<file path="config.mk">
export PLATFORM = asap7
export DESIGN_NAME = div_seq
export DESIGN_NICKNAME = d
export VERILOG_FILES = /design/src/rtl/div_pkg.sv /design/src/rtl/div_sign_fix.sv /design/src/rtl/div_seq.sv
export SDC_FILE = /design/constraint.sdc
export NUM_CORES = 1
export LEC_CHECK = 0
export BUFFER_PORTS_ARGS = -buffer_cell BUFx2_ASAP7_75t_R
export CAP_MARGIN = 0
export CORE_ASPECT_RATIO = 0.8
export CORE_MARGIN = 1.2
export CORE_UTILIZATION = 35
export CORNER = TC
export DETAILED_ROUTE_END_ITERATION = 10
export PLACE_DENSITY_LB_ADDON = 0.08
export SLEW_MARGIN = 20
export SYNTH_ARGS = -nofsm -noshare
export SYNTH_HDL_FRONTEND = slang
export SYNTH_SLANG_ARGS = --single-unit
</file>
<file path="constraint.sdc">
# times in ps, capacitances in fF
create_clock -name clk -period 650 [get_ports clk]
set_clock_uncertainty 20 [all_clocks]
set_input_delay 65 -clock clk [delete_from_list [all_inputs] [get_ports clk]]
set_output_delay 65 -clock clk [all_outputs]
set_load 2 [all_outputs]
</file>
<file path="src/rtl/div_pkg.sv">
// Shared definitions for the sequential divider: FSM state encoding and
// the sizing rule for the iteration counter.
package div_pkg;

    typedef enum logic [1:0] {
        IDLE = 2'd0,
        RUN  = 2'd1,
        DONE = 2'd2
    } state_t;

    // Counter must hold the value WIDTH itself, hence WIDTH+1 codes.
    function automatic int cnt_width(input int width);
        return $clog2(width + 1);
    endfunction

endpackage

</file>
<file path="src/rtl/div_sign_fix.sv">
// Sign handling around the unsigned restoring core: converts operands to
// magnitudes before the divide and restores result signs afterwards.
// With SIGNED = 0 every path is a straight pass-through.
module div_sign_fix
    import div_pkg::*;
#(
    parameter int WIDTH  = 4,
    parameter bit SIGNED = 1'b0
) (
    input  logic [WIDTH-1:0] a,
    input  logic [WIDTH-1:0] b,
    output logic [WIDTH-1:0] a_mag,
    output logic [WIDTH-1:0] b_mag,
    output logic             sgn_q,
    output logic             sgn_r,
    input  logic [WIDTH-1:0] q_mag,
    input  logic [WIDTH-1:0] r_mag,
    input  logic             neg_q,
    input  logic             neg_r,
    output logic [WIDTH-1:0] y,
    output logic [WIDTH-1:0] r
);

    // Two's-complement negate when requested. The most negative value maps
    // onto itself, which read as unsigned is exactly its magnitude.
    function automatic logic [WIDTH-1:0] cond_neg(input logic [WIDTH-1:0] v,
                                                  input logic neg);
        return neg ? (~v + 1'b1) : v;
    endfunction

    logic neg_a;
    logic neg_b;

    // Operand magnitudes and the result signs they imply.
    always_comb begin
        neg_a = 1'b0;
        neg_b = 1'b0;
        if (SIGNED) begin
            neg_a = a[WIDTH-1];
            neg_b = b[WIDTH-1];
        end
        a_mag = cond_neg(a, neg_a);
        b_mag = cond_neg(b, neg_b);
        sgn_q = neg_a ^ neg_b;
        sgn_r = neg_a;
    end

    // Re-apply the signs captured at acceptance to the unsigned results.
    always_comb begin
        y = cond_neg(q_mag, neg_q);
        r = cond_neg(r_mag, neg_r);
    end

endmodule

</file>
<file path="src/rtl/div_seq.sv">
// Sequential restoring divider: one shift-subtract iteration per clock,
// WIDTH iterations per result, optional two's-complement operation.
// Divide-by-zero bypasses the iterations and reports through dz.
module div_seq
    import div_pkg::*;
#(
    parameter int WIDTH  = 4,
    parameter bit SIGNED = 1'b0
) (
    input  logic             clk,
    input  logic             rst_n,
    input  logic             ld,
    input  logic [WIDTH-1:0] a,
    input  logic [WIDTH-1:0] b,
    output logic [WIDTH-1:0] y,
    output logic [WIDTH-1:0] r,
    output logic             busy,
    output logic             done,
    output logic             dz
);

    localparam int              CNT_W    = cnt_width(WIDTH);
    localparam int              RW       = WIDTH + 1;
    localparam logic [CNT_W-1:0] CNT_INIT = CNT_W'(WIDTH);

    state_t           state;
    logic [CNT_W-1:0] cnt;

    // Iteration datapath: rem is the partial remainder, quo shifts the
    // dividend out at the top while quotient bits enter at the bottom.
    logic [WIDTH:0]   rem;
    logic [WIDTH-1:0] quo;
    logic [WIDTH-1:0] dvsr;
    logic             neg_q;
    logic             neg_r;

    logic [WIDTH+1:0] part;
    logic [WIDTH:0]   rem_nxt;
    logic [WIDTH-1:0] quo_nxt;

    logic [WIDTH-1:0] a_mag;
    logic [WIDTH-1:0] b_mag;
    logic             sgn_q;
    logic             sgn_r;
    logic [WIDTH-1:0] y_fix;
    logic [WIDTH-1:0] r_fix;

    logic             accept;

    assign accept = ld && ((state == IDLE) || (state == DONE));

    div_sign_fix #(
        .WIDTH  (WIDTH),
        .SIGNED (SIGNED)
    ) u_sign_fix (
        .a     (a),
        .b     (b),
        .a_mag (a_mag),
        .b_mag (b_mag),
        .sgn_q (sgn_q),
        .sgn_r (sgn_r),
        .q_mag (quo_nxt),
        .r_mag (rem_nxt[WIDTH-1:0]),
        .neg_q (neg_q),
        .neg_r (neg_r),
        .y     (y_fix),
        .r     (r_fix)
    );

    // One restoring step: shift in the next dividend bit, subtract the
    // divisor if it fits, and record the outcome as the next quotient bit.
    always_comb begin
        part = {rem, quo[WIDTH-1]};
        if (part >= {2'b00, dvsr}) begin
            rem_nxt = RW'(part - {2'b00, dvsr});
            quo_nxt = {quo[WIDTH-2:0], 1'b1};
        end else begin
            rem_nxt = RW'(part);
            quo_nxt = {quo[WIDTH-2:0], 1'b0};
        end
    end

    // Datapath registers: loaded on acceptance, stepped while running.
    always_ff @(posedge clk) begin
        if (accept) begin
            rem   <= '0;
            quo   <= a_mag;
            dvsr  <= b_mag;
            neg_q <= sgn_q;
            neg_r <= sgn_r;
        end else if (state == RUN) begin
            rem   <= rem_nxt;
            quo   <= quo_nxt;
        end
    end

    // Sequencer with registered status and result outputs.
    always_ff @(posedge clk or negedge rst_n) begin
        if (!rst_n) begin
            state <= IDLE;
            cnt   <= '0;
            y     <= '0;
            r     <= '0;
            busy  <= 1'b0;
            done  <= 1'b0;
            dz    <= 1'b0;
        end else begin
            case (state)
                IDLE, DONE: begin
                    if (ld) begin
                        if (b == '0) begin
                            state <= DONE;
                            cnt   <= '0;
                            busy  <= 1'b0;
                            done  <= 1'b1;
                            y     <= '1;
                            r     <= a;
                            dz    <= 1'b1;
                        end else begin
                            state <= RUN;
                            cnt   <= CNT_INIT;
                            busy  <= 1'b1;
                            done  <= 1'b0;
                        end
                    end else begin
                        state <= IDLE;
                        busy  <= 1'b0;
                        done  <= 1'b0;
                    end
                end
                RUN: begin
                    cnt <= cnt - CNT_W'(1);
                    if (cnt == CNT_W'(1)) begin
                        state <= DONE;
                        busy  <= 1'b0;
                        done  <= 1'b1;
                        y     <= y_fix;
                        r     <= r_fix;
                        dz    <= 1'b0;
                    end
                end
                default: begin
                    state <= IDLE;
                    cnt   <= '0;
                    busy  <= 1'b0;
                    done  <= 1'b0;
                end
            endcase
        end
    end

endmodule

</file>
# Word-level counts from Yosys, hierarchy flattened
# Index checks and enable logic that the tools add are counted.
[totals]
reg_bits = 29
output_inout_bits = 11
[op_classes]
reduce_logical = 8
mux = 30
n_addsub = 2
eq_ne = 6
magnitude_cmp = 1
[op_table]
columns = ["operator", "count"]
rows = [
  ["$mux 4", 8],
  ["$pmux 4 s2", 2],
  ["$mux 1", 9],
  ["$ge 6x4->1", 1],
  ["$mux 2", 3],
  ["$mux 3", 2],
  ["$pmux 1 s2", 3],
  ["$pmux 3 s2", 1],
  ["$mux 5", 1],
  ["$sub 5x4->5", 1],
  ["$logic_not 4->1", 1],
  ["$ne 2x2->1 const B", 2],
  ["$pmux 2 s2", 1],
  ["$reduce_and 4->1", 1],
  ["$reduce_bool 2->1", 2],
  ["$eq 3x1->1 const B", 1],
  ["$sub 3x1->3 const B", 1],
  ["$eq 2x1->1 const B", 1],
  ["$eq 2x2->1 const B", 1],
  ["$logic_not 2->1", 1],
  ["$ne 2x1->1 const B", 1],
  ["$reduce_or 2->1", 1],
  ["$logic_and 1x1->1", 1],
  ["$logic_or 1x1->1", 1],
]

# Logic depth before layout (Yosys ltp)
# Gate-level depths: netlist of run 1.
[logic_depth]
word_depth = 4
ltp_mapped = 10
mapped_depth_nobuf = 10

# Cells and area by module
# Synthesis of run 1 repeated with hierarchy kept, for this count alone.
[hier_totals]
hier_cells = 194
hier_area_um2 = 25.705
[modules_own_cells]
columns = ["mod", "area_each_um2", "n_inst", "cells_per_inst", "seq_area_each_um2"]
rows = [
  ["div_seq", 22.978, 1, 169, 9.681],
  ["div_sign_fix", 2.726, 1, 25, 0.000],
]

# Least setup slack after synthesis of run 1
# OpenSTA, ideal clock, no wires.
[synth_path]
path_type = "register to register"
startpoint = "register quo[3]"
endpoint = "register r[0]"
arrival_ps = 304.4
path_slack_ps = 306.8
n_path_buf = 0
setup_time_ps = 18.8
stages_incl_launch_ff = 10
path_cell_list = "DFFHQNx1 > AND2x2 > FAx1 > OR2x2 > MAJx2 > AO21x2 > AND2x2 > XNOR2x1 > AO21x1 > OA21x2"
[synth_between]
elab_chain_len = 4
word_cells_on_any_way = 5
[synth_rtl]
columns = ["element", "line", "rtl"]
rows = [
  ["from (decl)", "div_seq.sv:32", "logic [WIDTH-1:0] quo;"],
  ["from (signal assigned)", "div_seq.sv:87", "quo <= a_mag;"],
  ["from (signal assigned)", "div_seq.sv:93", "quo <= quo_nxt;"],
  ["$sub 5x4->5 / $ge 6x4->1 (equally long branches)", "div_seq.sv:75, div_seq.sv:74", ""],
  ["$mux 5 *", "div_seq.sv:74", "if (part >= {2'b00, dvsr}) begin"],
  ["$mux 4 *", "div_seq.sv:133", "if (cnt == CNT_W'(1)) begin"],
  ["$pmux 4 s2 *", "div_seq.sv:108", "case (state)"],
  ["to (signal assigned)", "div_seq.sv:138", "r <= r_fix;"],
  ["to (decl)", "div_seq.sv:16", "output logic [WIDTH-1:0] r,"],
]
# Mark *: on every way between the ends. The rest lies on a longest branch, timed or not. The select of a mux whose other input is x is not followed.
# A chain may end at the register's enable or synchronous reset.

# Final worst setup path of run 1
# Same ends and word-level chain as after synthesis.

==> flow_summary.toml, run 1 <==
[setup_path]
reg2reg_slack_ps = 283
worstPathArrival_ps = 383
path_max_fanout = 7
cp-endpoint = "r[0]$_DFFE_PN0P_"
critical_path_class = "flop to flop"
cp-end-kind = "flop"
reg2reg_depth = 9
reg2reg_to = "r[0]$_DFFE_PN0P_"
crit_path_start_kind = "flop"
r2r_start = "quo[3]$_DFFE_PP_"
required_ps = 667
crit_start = "quo[3]$_DFFE_PP_"

[placed_design]
post-place-ws_ps = 294
port-buffer-count = 21
place_congestion = 0.507
dpl.hpwl_um = 310

[global_route]
grt.total_usage_pct = 4.93
grt_pass1_wl_um = 643
grt_pass1_vias = 1369
grt.overflow.total = 0
grt_start_max_net_pins = 15

[die]
die_y_um = 9.21
die_w_um = 10.9
row_count = 24
io_pins = 22
core_area_um2 = 54.6
start_util_pct = 37.2
die-area_um2 = 100

[run_status]
status = "finished, final reports clean"

[synthesis]
synth_cells = 147
yosysSeqAreaShare_pct = 44.9
yosys.area.top_type = "DFFASRHQNx1"
syn_area_um2 = 20.3
post_synth_num_cell_types = 33
synth.avg_cell_area_um2 = 0.138
yosysWarningCount = 1
dominantRegCellSynth = "DFFASRHQNx1"
synth_top_area_share_pct = 26.2
async_reset_ff_share_pct = 51.9
synthTopCellsByArea = "DFFASRHQNx1 (26%), DFFHQNx1 (19%), AO21x1 (6.5%)"
synth.ff_latch_count = 27

[timing]
hold_viol = 0
fin_crit_ps = 367
worstMarginPinSlew_ps = 107
fin_ws_ps = 283
slew_viol_final = 0
setup_violations = 0
fin_setup_tns_ps = 0
fmax_mhz = 2730
slew_headroom_pct = 66.4
rsz0062_at_grt = "false"
min_period_over_period_pct = 56.4

[min_path]
hold_class = "input pin to asynchronous set/reset pin"

[drt]
remaining_drc_errors = 0
wirelength_um = 399
num_vias = 1408
ant_nets = 0
drtIter0Drc = 39
drtPass1Iterations = 2
routedWlPerCell_um = 1.74
viasPerCell = 6.15

[finish]
seqCellArea_um2 = 9.10
drive_gt1_share_pct = 29.8
nNetsFinal = 194
multi_input_area_um2 = 9.30
diodes = 0
areaGrowthSynthToFinish_pct = 16.5
fillers = 298

[clock_tree]
cts-hold-fix-buffers = 1
cts_setup_buffers = 0
clk_pin_slew_worst_paths_ps = 48
cts_tree = "done"
numCtsBuffers = 3
clk_latency_ps = 53
cts-root-buf = "BUFx2"
htreeDepth = 1
cts.sinks = 27
cts_resized = 0
ctsLongestPathBuffers = 2

[pwr]
p_leak_nw = 15.7
ir_drop_v = 0.00202
powerDensity_nw_per_um2 = 13000

[job]
max_cap_violations = 0
per-layer routing:
metal / vias to the layer above / GRT usage [%] / routed length (um)
M1: 541 / - / -
M2: 784 / 10.8 / 162
M3: 72 / 9.93 / 191
M4: 11 / 2.00 / 35
M5: 0 / 1.07 / 9
M6: 0 / 0 / 0
M7: - / 0 / 0
synthesized netlist by cell type, drive strengths merged, types with 2 or more instances:
master,instances
DFFHQN,13
AO32,6
OR3,3
AND3,5
XOR2,2
AO21,16
OA21,5
AOI22,5
NAND2,12
AOI21,3
OA211,4
XNOR2,3
BUF,5
AND2,8
OA22,2
OAI21,2
DFFASRHQN,14
NOR2,2
INV,28
AO221,2
how the worst min path moves through the flow:
| stage | to | slack, ps |
|---|---|---|
| CTS | y[3]$_DFFE_PN0P_ | 4 |
| finish | y[2]$_DFFE_PN0P_ | 3 |
| global route | r[1]$_DFFE_PN0P_ | 2 |
| global placement | r[1]$_DFFE_PN0P_ | 37 |
| detailed placement | r[1]$_DFFE_PN0P_ | 38 |
| floorplan | cnt[0]$_DFFE_PN0P_ | 24 |
per-stage QoR:
stage | utilization, % | hold WS, ps | std cells | total power [mW] | cell area, um^2
6_report | 43.3 | 2.92 | 229 | 0.308 | 23.6
5_1_grt | 43.3 | 1.78 | 229 | 0.322 | 23.6
4_1_cts | 43.3 | 3.75 | 229 | 0.310 | 23.6
3_5_place_dp | 42.6 | 37.8 | 224 | 0.290 | 23.3
3_3_place_gp | 42.6 | 37.1 | 224 | 0.290 | 23.3
2_1_floorplan | - | 23.8 | 160 | 0.268 | 20.8
state kept, by name, summed over array words and instances, names as in the netlist:
name and flops:
dz 1, dvsr 4, cnt 3, rem 5
state 1, done 1, y 4, quo 4
r 4
placed cells by master (no fill, tap or decap), types with 2 or more instances in the layout:
master,instances
BUFx2,26
INVx1,25
AO21x1,15
DFFASRHQNx1,14
TIEHIx1,14
DFFHQNx1,13
NAND2x1,12
AND2x2,7
AO32x1,6
AND3x1,5
OA21x2,5
AOI22x1,5
OA211x2,4
OR3x1,3
XNOR2x1,3
AOI21x1,3
INVx2,2
NOR2x1,2
XOR2x2,2
OA22x2,2
OAI21x1,2
worst max-delay path: stages (launching register included):
cell	delay [ps]
DFFHQNx1	78
AND2x2	34
FAx1	32
OR2x2	31
MAJx2	27
AO21x2	33
AND2x2	27
XNOR2x1	23
AO21x1	23
OA21x2	21
power breakdown:
| group | internal, mW | switching, mW | total [mW] |
|---|---|---|---|
| combinational | 0.0856 | 0.0851 | 0.171 |
| clock | 0.00632 | 0.0149 | 0.0212 |
| sequential | 0.0909 | 0.0255 | 0.116 |
area by class of cell:
class / instances / area share (%)
Tie cell: 14 / 2.59
Tap cell: 48 / 5.92
Timing Repair Buffer: 22 / 6.79
Inverter: 28 / 5.61
Clock buffer: 4 / 1.23
Multi-Input combinational cell: 86 / 39.4
Sequential cell: 27 / 38.5
cell families (layout without fill, tap and decap cells):
family                     Yosys count  in the layout  synth area share [%]
xor gates and xnor gates             5              5                  4.17
other                                1             14                 0.216
buffers and inverters               33             54                  9.06
and+or+nand+nor                     33             33                  14.7
DFF                                 27             27                  44.9
AOI/OAI and AO/OA                   46             46                  25.4
adders and majority gates            2              2                  1.65
Power figures use the tool's default switching activity.
==> run 2: changes to the inputs <==
==> constraint.sdc (replaced) <==
# times in ps, capacitances in fF
create_clock -name clk -period 370 [get_ports clk]
set_clock_uncertainty 20 [all_clocks]
set_input_delay 37 -clock clk [delete_from_list [all_inputs] [get_ports clk]]
set_output_delay 37 -clock clk [all_outputs]
set_load 2 [all_outputs]
==> run 2 against run 1 <==
Compared with the run above: utilization up 2.5 points; highest routed layer unchanged; critical path type unchanged; worst setup slack worse by 270 ps; clock power up 74%; largest power group unchanged; via count up 2.1%; count of clock-buffer cells in the layout unchanged; wire length up 1.0%; register-to-register slack worse by 270 ps; maximum frequency up 3.7%; sequential share of layout area down 2.1 points; global-route usage up 0.24 points; flip-flop and latch count unchanged.
==> flow_summary.toml, run 2 (synthesized netlist as in run 1, its figures left out) <==
[clock_tree]
cts-root-buf = "BUFx2"
clk_pin_slew_worst_paths_ps = 45
ctsLongestPathBuffers = 2
cts_tree = "done"
clk_latency_ps = 51
numCtsBuffers = 3
cts_resized = 0
cts.sinks = 27
htreeDepth = 1

[drt]
drtPass1Iterations = 3
remaining_drc_errors = 0
wirelength_um = 403
viasPerCell = 5.82
num_vias = 1438
routedWlPerCell_um = 1.63
drtIter0Drc = 47
ant_nets = 0

[placed_design]
dp.cells = 227
place_congestion = 0.509
port-buffer-count = 21
placed_area_um2 = 23.5
dpl.hpwl_um = 315

[pwr]
ir_drop_v = 0.00368
power_mw = 0.550
p_leak_nw = 17.1
powerDensity_nw_per_um2 = 22000

[finish]
drive_gt1_share_pct = 36.2
final_common_cell = "BUFx2"
seqCellArea_um2 = 9.10
fillers = 305
regMostFlops = "rem"
fin_cells = 247
final_cell_mix = "BUFx2 (41), INVx1 (25), AO21x1 (15), DFFASRHQNx1 (14), TIEHIx1 (14)"
stdcell_area_um2 = 25.0
areaGrowthSynthToFinish_pct = 23.2
largest_reg_flops = 5
nNetsFinal = 212
diodes = 0
multi_input_area_um2 = 9.30

[setup_path]
path_max_fanout = 7
required_ps = 388
crit_path_start_kind = "flop"
critical_path_class = "flop to flop"
worstPathArrival_ps = 371
cp-end-kind = "flop"

[die]
die-area_um2 = 100
die_y_um = 9.21
io_pins = 22
core_area_um2 = 54.6
row_count = 24
die_w_um = 10.9
start_util_pct = 37.2

[run_status]
status = "finished, final reports clean"

[timing]
setup_violations = 0
holdWs_ps = 3.58
fin_crit_ps = 354
fmax_mhz = 2830
hold_viol = 0
slew_viol_final = 0
slew_headroom_pct = 68.5
worstMarginPinSlew_ps = 101
min_period_over_period_pct = 95.6
rsz0062_at_grt = "false"
fin_setup_tns_ps = 0

[global_route]
grt_start_max_net_pins = 15
grt_pass1_wl_um = 684
use_m4_pct = 1.77
grtUsagem2_pct = 11.7
grt.overflow.total = 0
grt.total_usage_pct = 5.17
grt-busiest-layer = "M2"
grt_pass1_vias = 1442
use_m3_pct = 10.4

[job]
max_cap_violations = 0

[min_path]
hold_class = "input pin to flop"
-- run 2: changes by cell type in the layout (fill, tap and decap cells not counted) --
cell	change
BUFx2	+15
BUFx3	+3
-- run 2: stage by stage --
step	worst slack, ps	utilization [%]
after global routing	2.52	45.8
after floorplan	26.8	-
final	16.4	45.8
after global placement	29.9	43.1
after detailed placement	24.7	43.1
after CTS	16.7	45.6
-- run 2: metal layers --
| metal | up-vias | routed length [um] |
|---|---|---|
| M7 | - | 0 |
| M6 | 0 | 0 |
| M5 | 0 | 12 |
| M4 | 15 | 26 |
| M3 | 59 | 190 |
| M2 | 786 | 174 |
| M1 | 578 | - |
-- run 2: what timing repair did --
action                                 4_1_cts  5_1_grt
endpoints found under the hold margin       24        1
hold buffers                                15        1
setup buffers                                0        0
-- run 2: path summary, 6_finish.rpt --
| kind | cells past startpoint | slack, ps | end | start |
|---|---|---|---|---|
| max in group asynchronous | 4 | 301 | cnt[0]$_DFFE_PN0P_ | rst_n |
| min in group asynchronous | 4 | 7 | y[3]$_DFFE_PN0P_ | rst_n |
| max reg2reg | 10 | 16 | r[0]$_DFFE_PN0P_ | dvsr[0]$_DFFE_PP_ |
| min | 3 | 4 | state[0]$_DFFE_PN0P_ | ld |
| min reg2reg | 1 | 35 | r[1]$_DFFE_PN0P_ | r[1]$_DFFE_PN0P_ |
| max | 10 | 16 | r[0]$_DFFE_PN0P_ | dvsr[0]$_DFFE_PP_ |
-- run 2: area by class of cell --
cell class / instances / share of cell area, %
clock buffers: 4 / 1.17
inverters: 28 / 5.31
multi-input cells: 86 / 37.2
flip-flops and latches: 27 / 36.4
well taps: 48 / 5.60
tie cells: 14 / 2.45
repair buffers: 40 / 11.8
-- run 2: power by group --
group / leakage, nW / switching (mW) / internal [mW]
Clock: 0.273 / 0.0257 / 0.0111
Combinational: 11.3 / 0.156 / 0.157
Sequential: 5.53 / 0.0409 / 0.160
-- run 2: worst max-delay path, cell delays in order, from the launching register on --
cell	delay, ps
DFFHQNx1	58
INVx1	18
AND2x2	27
FAx1	32
OR2x2	31
MAJx2	27
AO21x2	33
AND2x2	27
XNOR2x1	23
AO21x1	21
OA21x2	21
==> run 3: changes to the inputs <==
==> constraint.sdc (replaced) <==
# times in ps, capacitances in fF
create_clock -name clk -period 370 [get_ports clk]
set_clock_uncertainty 20 [all_clocks]
set_input_delay 18.5 -clock clk [delete_from_list [all_inputs] [get_ports clk]]
set_output_delay 18.5 -clock clk [all_outputs]
set_load 2 [all_outputs]
==> run 3 against run 2 <==
Compared with the run above: global-route usage rose by 0.17 points; final area rose by 2.9%; register-to-register slack barely moved; utilization rose by 1.3 points; wire length rose by 3.5%; largest power group unchanged; sequential share of layout area fell by 1.0 points; flip-flop and latch count did not move; largest cell class unchanged; via count rose by 5.5%; non-clock buffer count rose by 10; worst setup slack improved by 0.79 ps; critical path depth did not move.
==> flow_summary.toml, run 3 (synthesized netlist as in run 1, its figures left out) <==
[finish]
diodes = 0
final_util_pct = 47.1
drive_gt1_share_pct = 39.2
final_cell_mix = "BUFx2 (51), INVx1 (25), AO21x1 (15), DFFASRHQNx1 (14), TIEHIx1 (14)"
regMostFlops = "rem"
areaGrowthSynthToFinish_pct = 26.8
nNetsFinal = 222
largest_reg_flops = 5
final_common_cell = "BUFx2"
fin_cells = 257

[clock_tree]
clk_pin_slew_worst_paths_ps = 46
ctsLongestPathBuffers = 2
htreeDepth = 1
cts_tree = "done"
cts-root-buf = "BUFx2"
numCtsBuffers = 3
cts_setup_buffers = 0
clk_latency_ps = 52
cts.sinks = 27

[drt]
viasPerCell = 5.90
remaining_drc_errors = 0
ant_nets = 0
drtPass1Iterations = 4
routedWlPerCell_um = 1.62
num_vias = 1517
wirelength_um = 417
drtIter0Drc = 48

[min_path]
hold_class = "input pin to flop"
hold_start = "ld"
hold_depth = 4
hold_end = "state[0]$_DFFE_PN0P_"

[die]
die-area_um2 = 100
row_count = 24
start_util_pct = 37.2
die_y_um = 9.21
die_w_um = 10.9
core_area_um2 = 54.6
io_pins = 22

[setup_path]
crit_buf_inv = 1
cpMaxStageDelayCell = "DFFHQNx1"
r2r_start = "dvsr[0]$_DFFE_PP_"
cpPeakStageDelay_ps = 58
path_cells = "INVx1, AND2x2, FAx1, OR2x2, MAJx2, AO21x2, AND2x2, XNOR2x1, AO21x1, OA21x2"
crit_top_cell = "AND2x2"
reg2reg_to = "r[0]$_DFFE_PN0P_"
path_max_fanout = 7
reg2reg_slack_ps = 17
reg2reg_depth = 10
critical_path_class = "flop to flop"
cp-end-kind = "flop"
worstPathArrival_ps = 371
crit_path_start_kind = "flop"
required_ps = 388
crit_family = "simple AND/OR/NAND/NOR gates"

[timing]
slew_headroom_pct = 68.0
rsz0062_at_grt = "false"
fmax_mhz = 2830
fin_setup_tns_ps = 0
min_period_over_period_pct = 95.4
setup_violations = 0
slew_viol_final = 0
worstMarginPinSlew_ps = 102
fin_crit_ps = 353
hold_viol = 0

[pwr]
combPwrFrac_pct = 57.6
ir_drop_v = 0.00373
p_leak_nw = 17.8
p_sw_share_pct = 40.3
p_int_mw = 0.335
power_switching_mw = 0.226
seq_power_share_pct = 35.8
clkPwrFrac_pct = 6.6
powerDensity_nw_per_um2 = 21800

[placed_design]
port-buffer-count = 21
dp.cells = 227
place_congestion = 0.509
dpl.hpwl_um = 315

[global_route]
grt.total_usage_pct = 5.35
grt_pass1_wl_um = 710
grt.overflow.total = 0
grt_start_max_net_pins = 15
grt_pass1_vias = 1526

[run_status]
status = "finished, final reports clean"

[job]
max_cap_violations = 0
run 3: worst max-delay path by stage:
stage,startpoint,to,slack [ps],cells after the start
final,dvsr[0]$_DFFE_PP_,r[0]$_DFFE_PN0P_,17,10
after global routing,dvsr[0]$_DFFE_PP_,r[0]$_DFFE_PN0P_,3,10
after CTS,dvsr[0]$_DFFE_PP_,r[0]$_DFFE_PN0P_,17,10
after detailed placement,dvsr[0]$_DFFE_PP_,r[0]$_DFFE_PN0P_,25,10
after global placement,dvsr[0]$_DFFE_PP_,r[0]$_DFFE_PN0P_,30,10
after floorplan,quo[3]$_DFFE_PP_,r[0]$_DFFE_PN0P_,27,9
run 3: worst register-to-register path, delay by kind of cell (launching register included):
| kind | cells | stage delay [ps] |
|---|---|---|
| buffers and inverters | 1 | 18 |
| adders and majority gates | 2 | 59 |
| and+or+nand+nor | 3 | 86 |
| AOI/OAI and AO/OA | 3 | 75 |
| xor gates and xnor gates | 1 | 24 |
| DFF | 1 | 58 |
run 3: per-layer routing:
metal,vias to the layer above,wire length [um],GRT usage [%]
M1,598,-,-
M2,838,177,11.9
M3,68,199,11.1
M4,13,28,1.69
M5,0,11,0.989
M6,0,0,0
M7,-,0,0
run 3: timing repair:
action / in CTS / in global routing
hold endpoints to repair: 29 / 0
gates resized for setup: 0 / 0
hold buffers: 26 / 0
run 3: metrics by stage:
step	power, mW	hold WS [ps]	setup WS (ps)	area [um^2]
after floorplan	0.470	-22.7	26.8	20.8
after global placement	0.516	7.71	29.9	23.5
after detailed placement	0.517	7.91	24.7	23.5
after CTS	0.564	0.806	16.7	25.7
after global routing	0.588	1.13	2.52	25.7
final	0.561	1.37	17.2	25.7
run 3: layout make-up:
class	count	area (um^2)
multi-input combinational	86	9.30
inverter	28	1.33
sequential	27	9.10
tie	14	0.612
clock buffer	4	0.292
timing repair buffer	50	3.69
fill	308	28.9
tap	48	1.40
run 3: power by group through the flow:
stage / sequential [mW] / clock, mW / combinational, mW
floorplan: 0.198 / 0 / 0.272
global placement: 0.205 / 0 / 0.311
detailed placement: 0.205 / 0 / 0.311
CTS: 0.201 / 0.0378 / 0.325
global route: 0.205 / 0.0403 / 0.343
finish: 0.201 / 0.0373 / 0.323
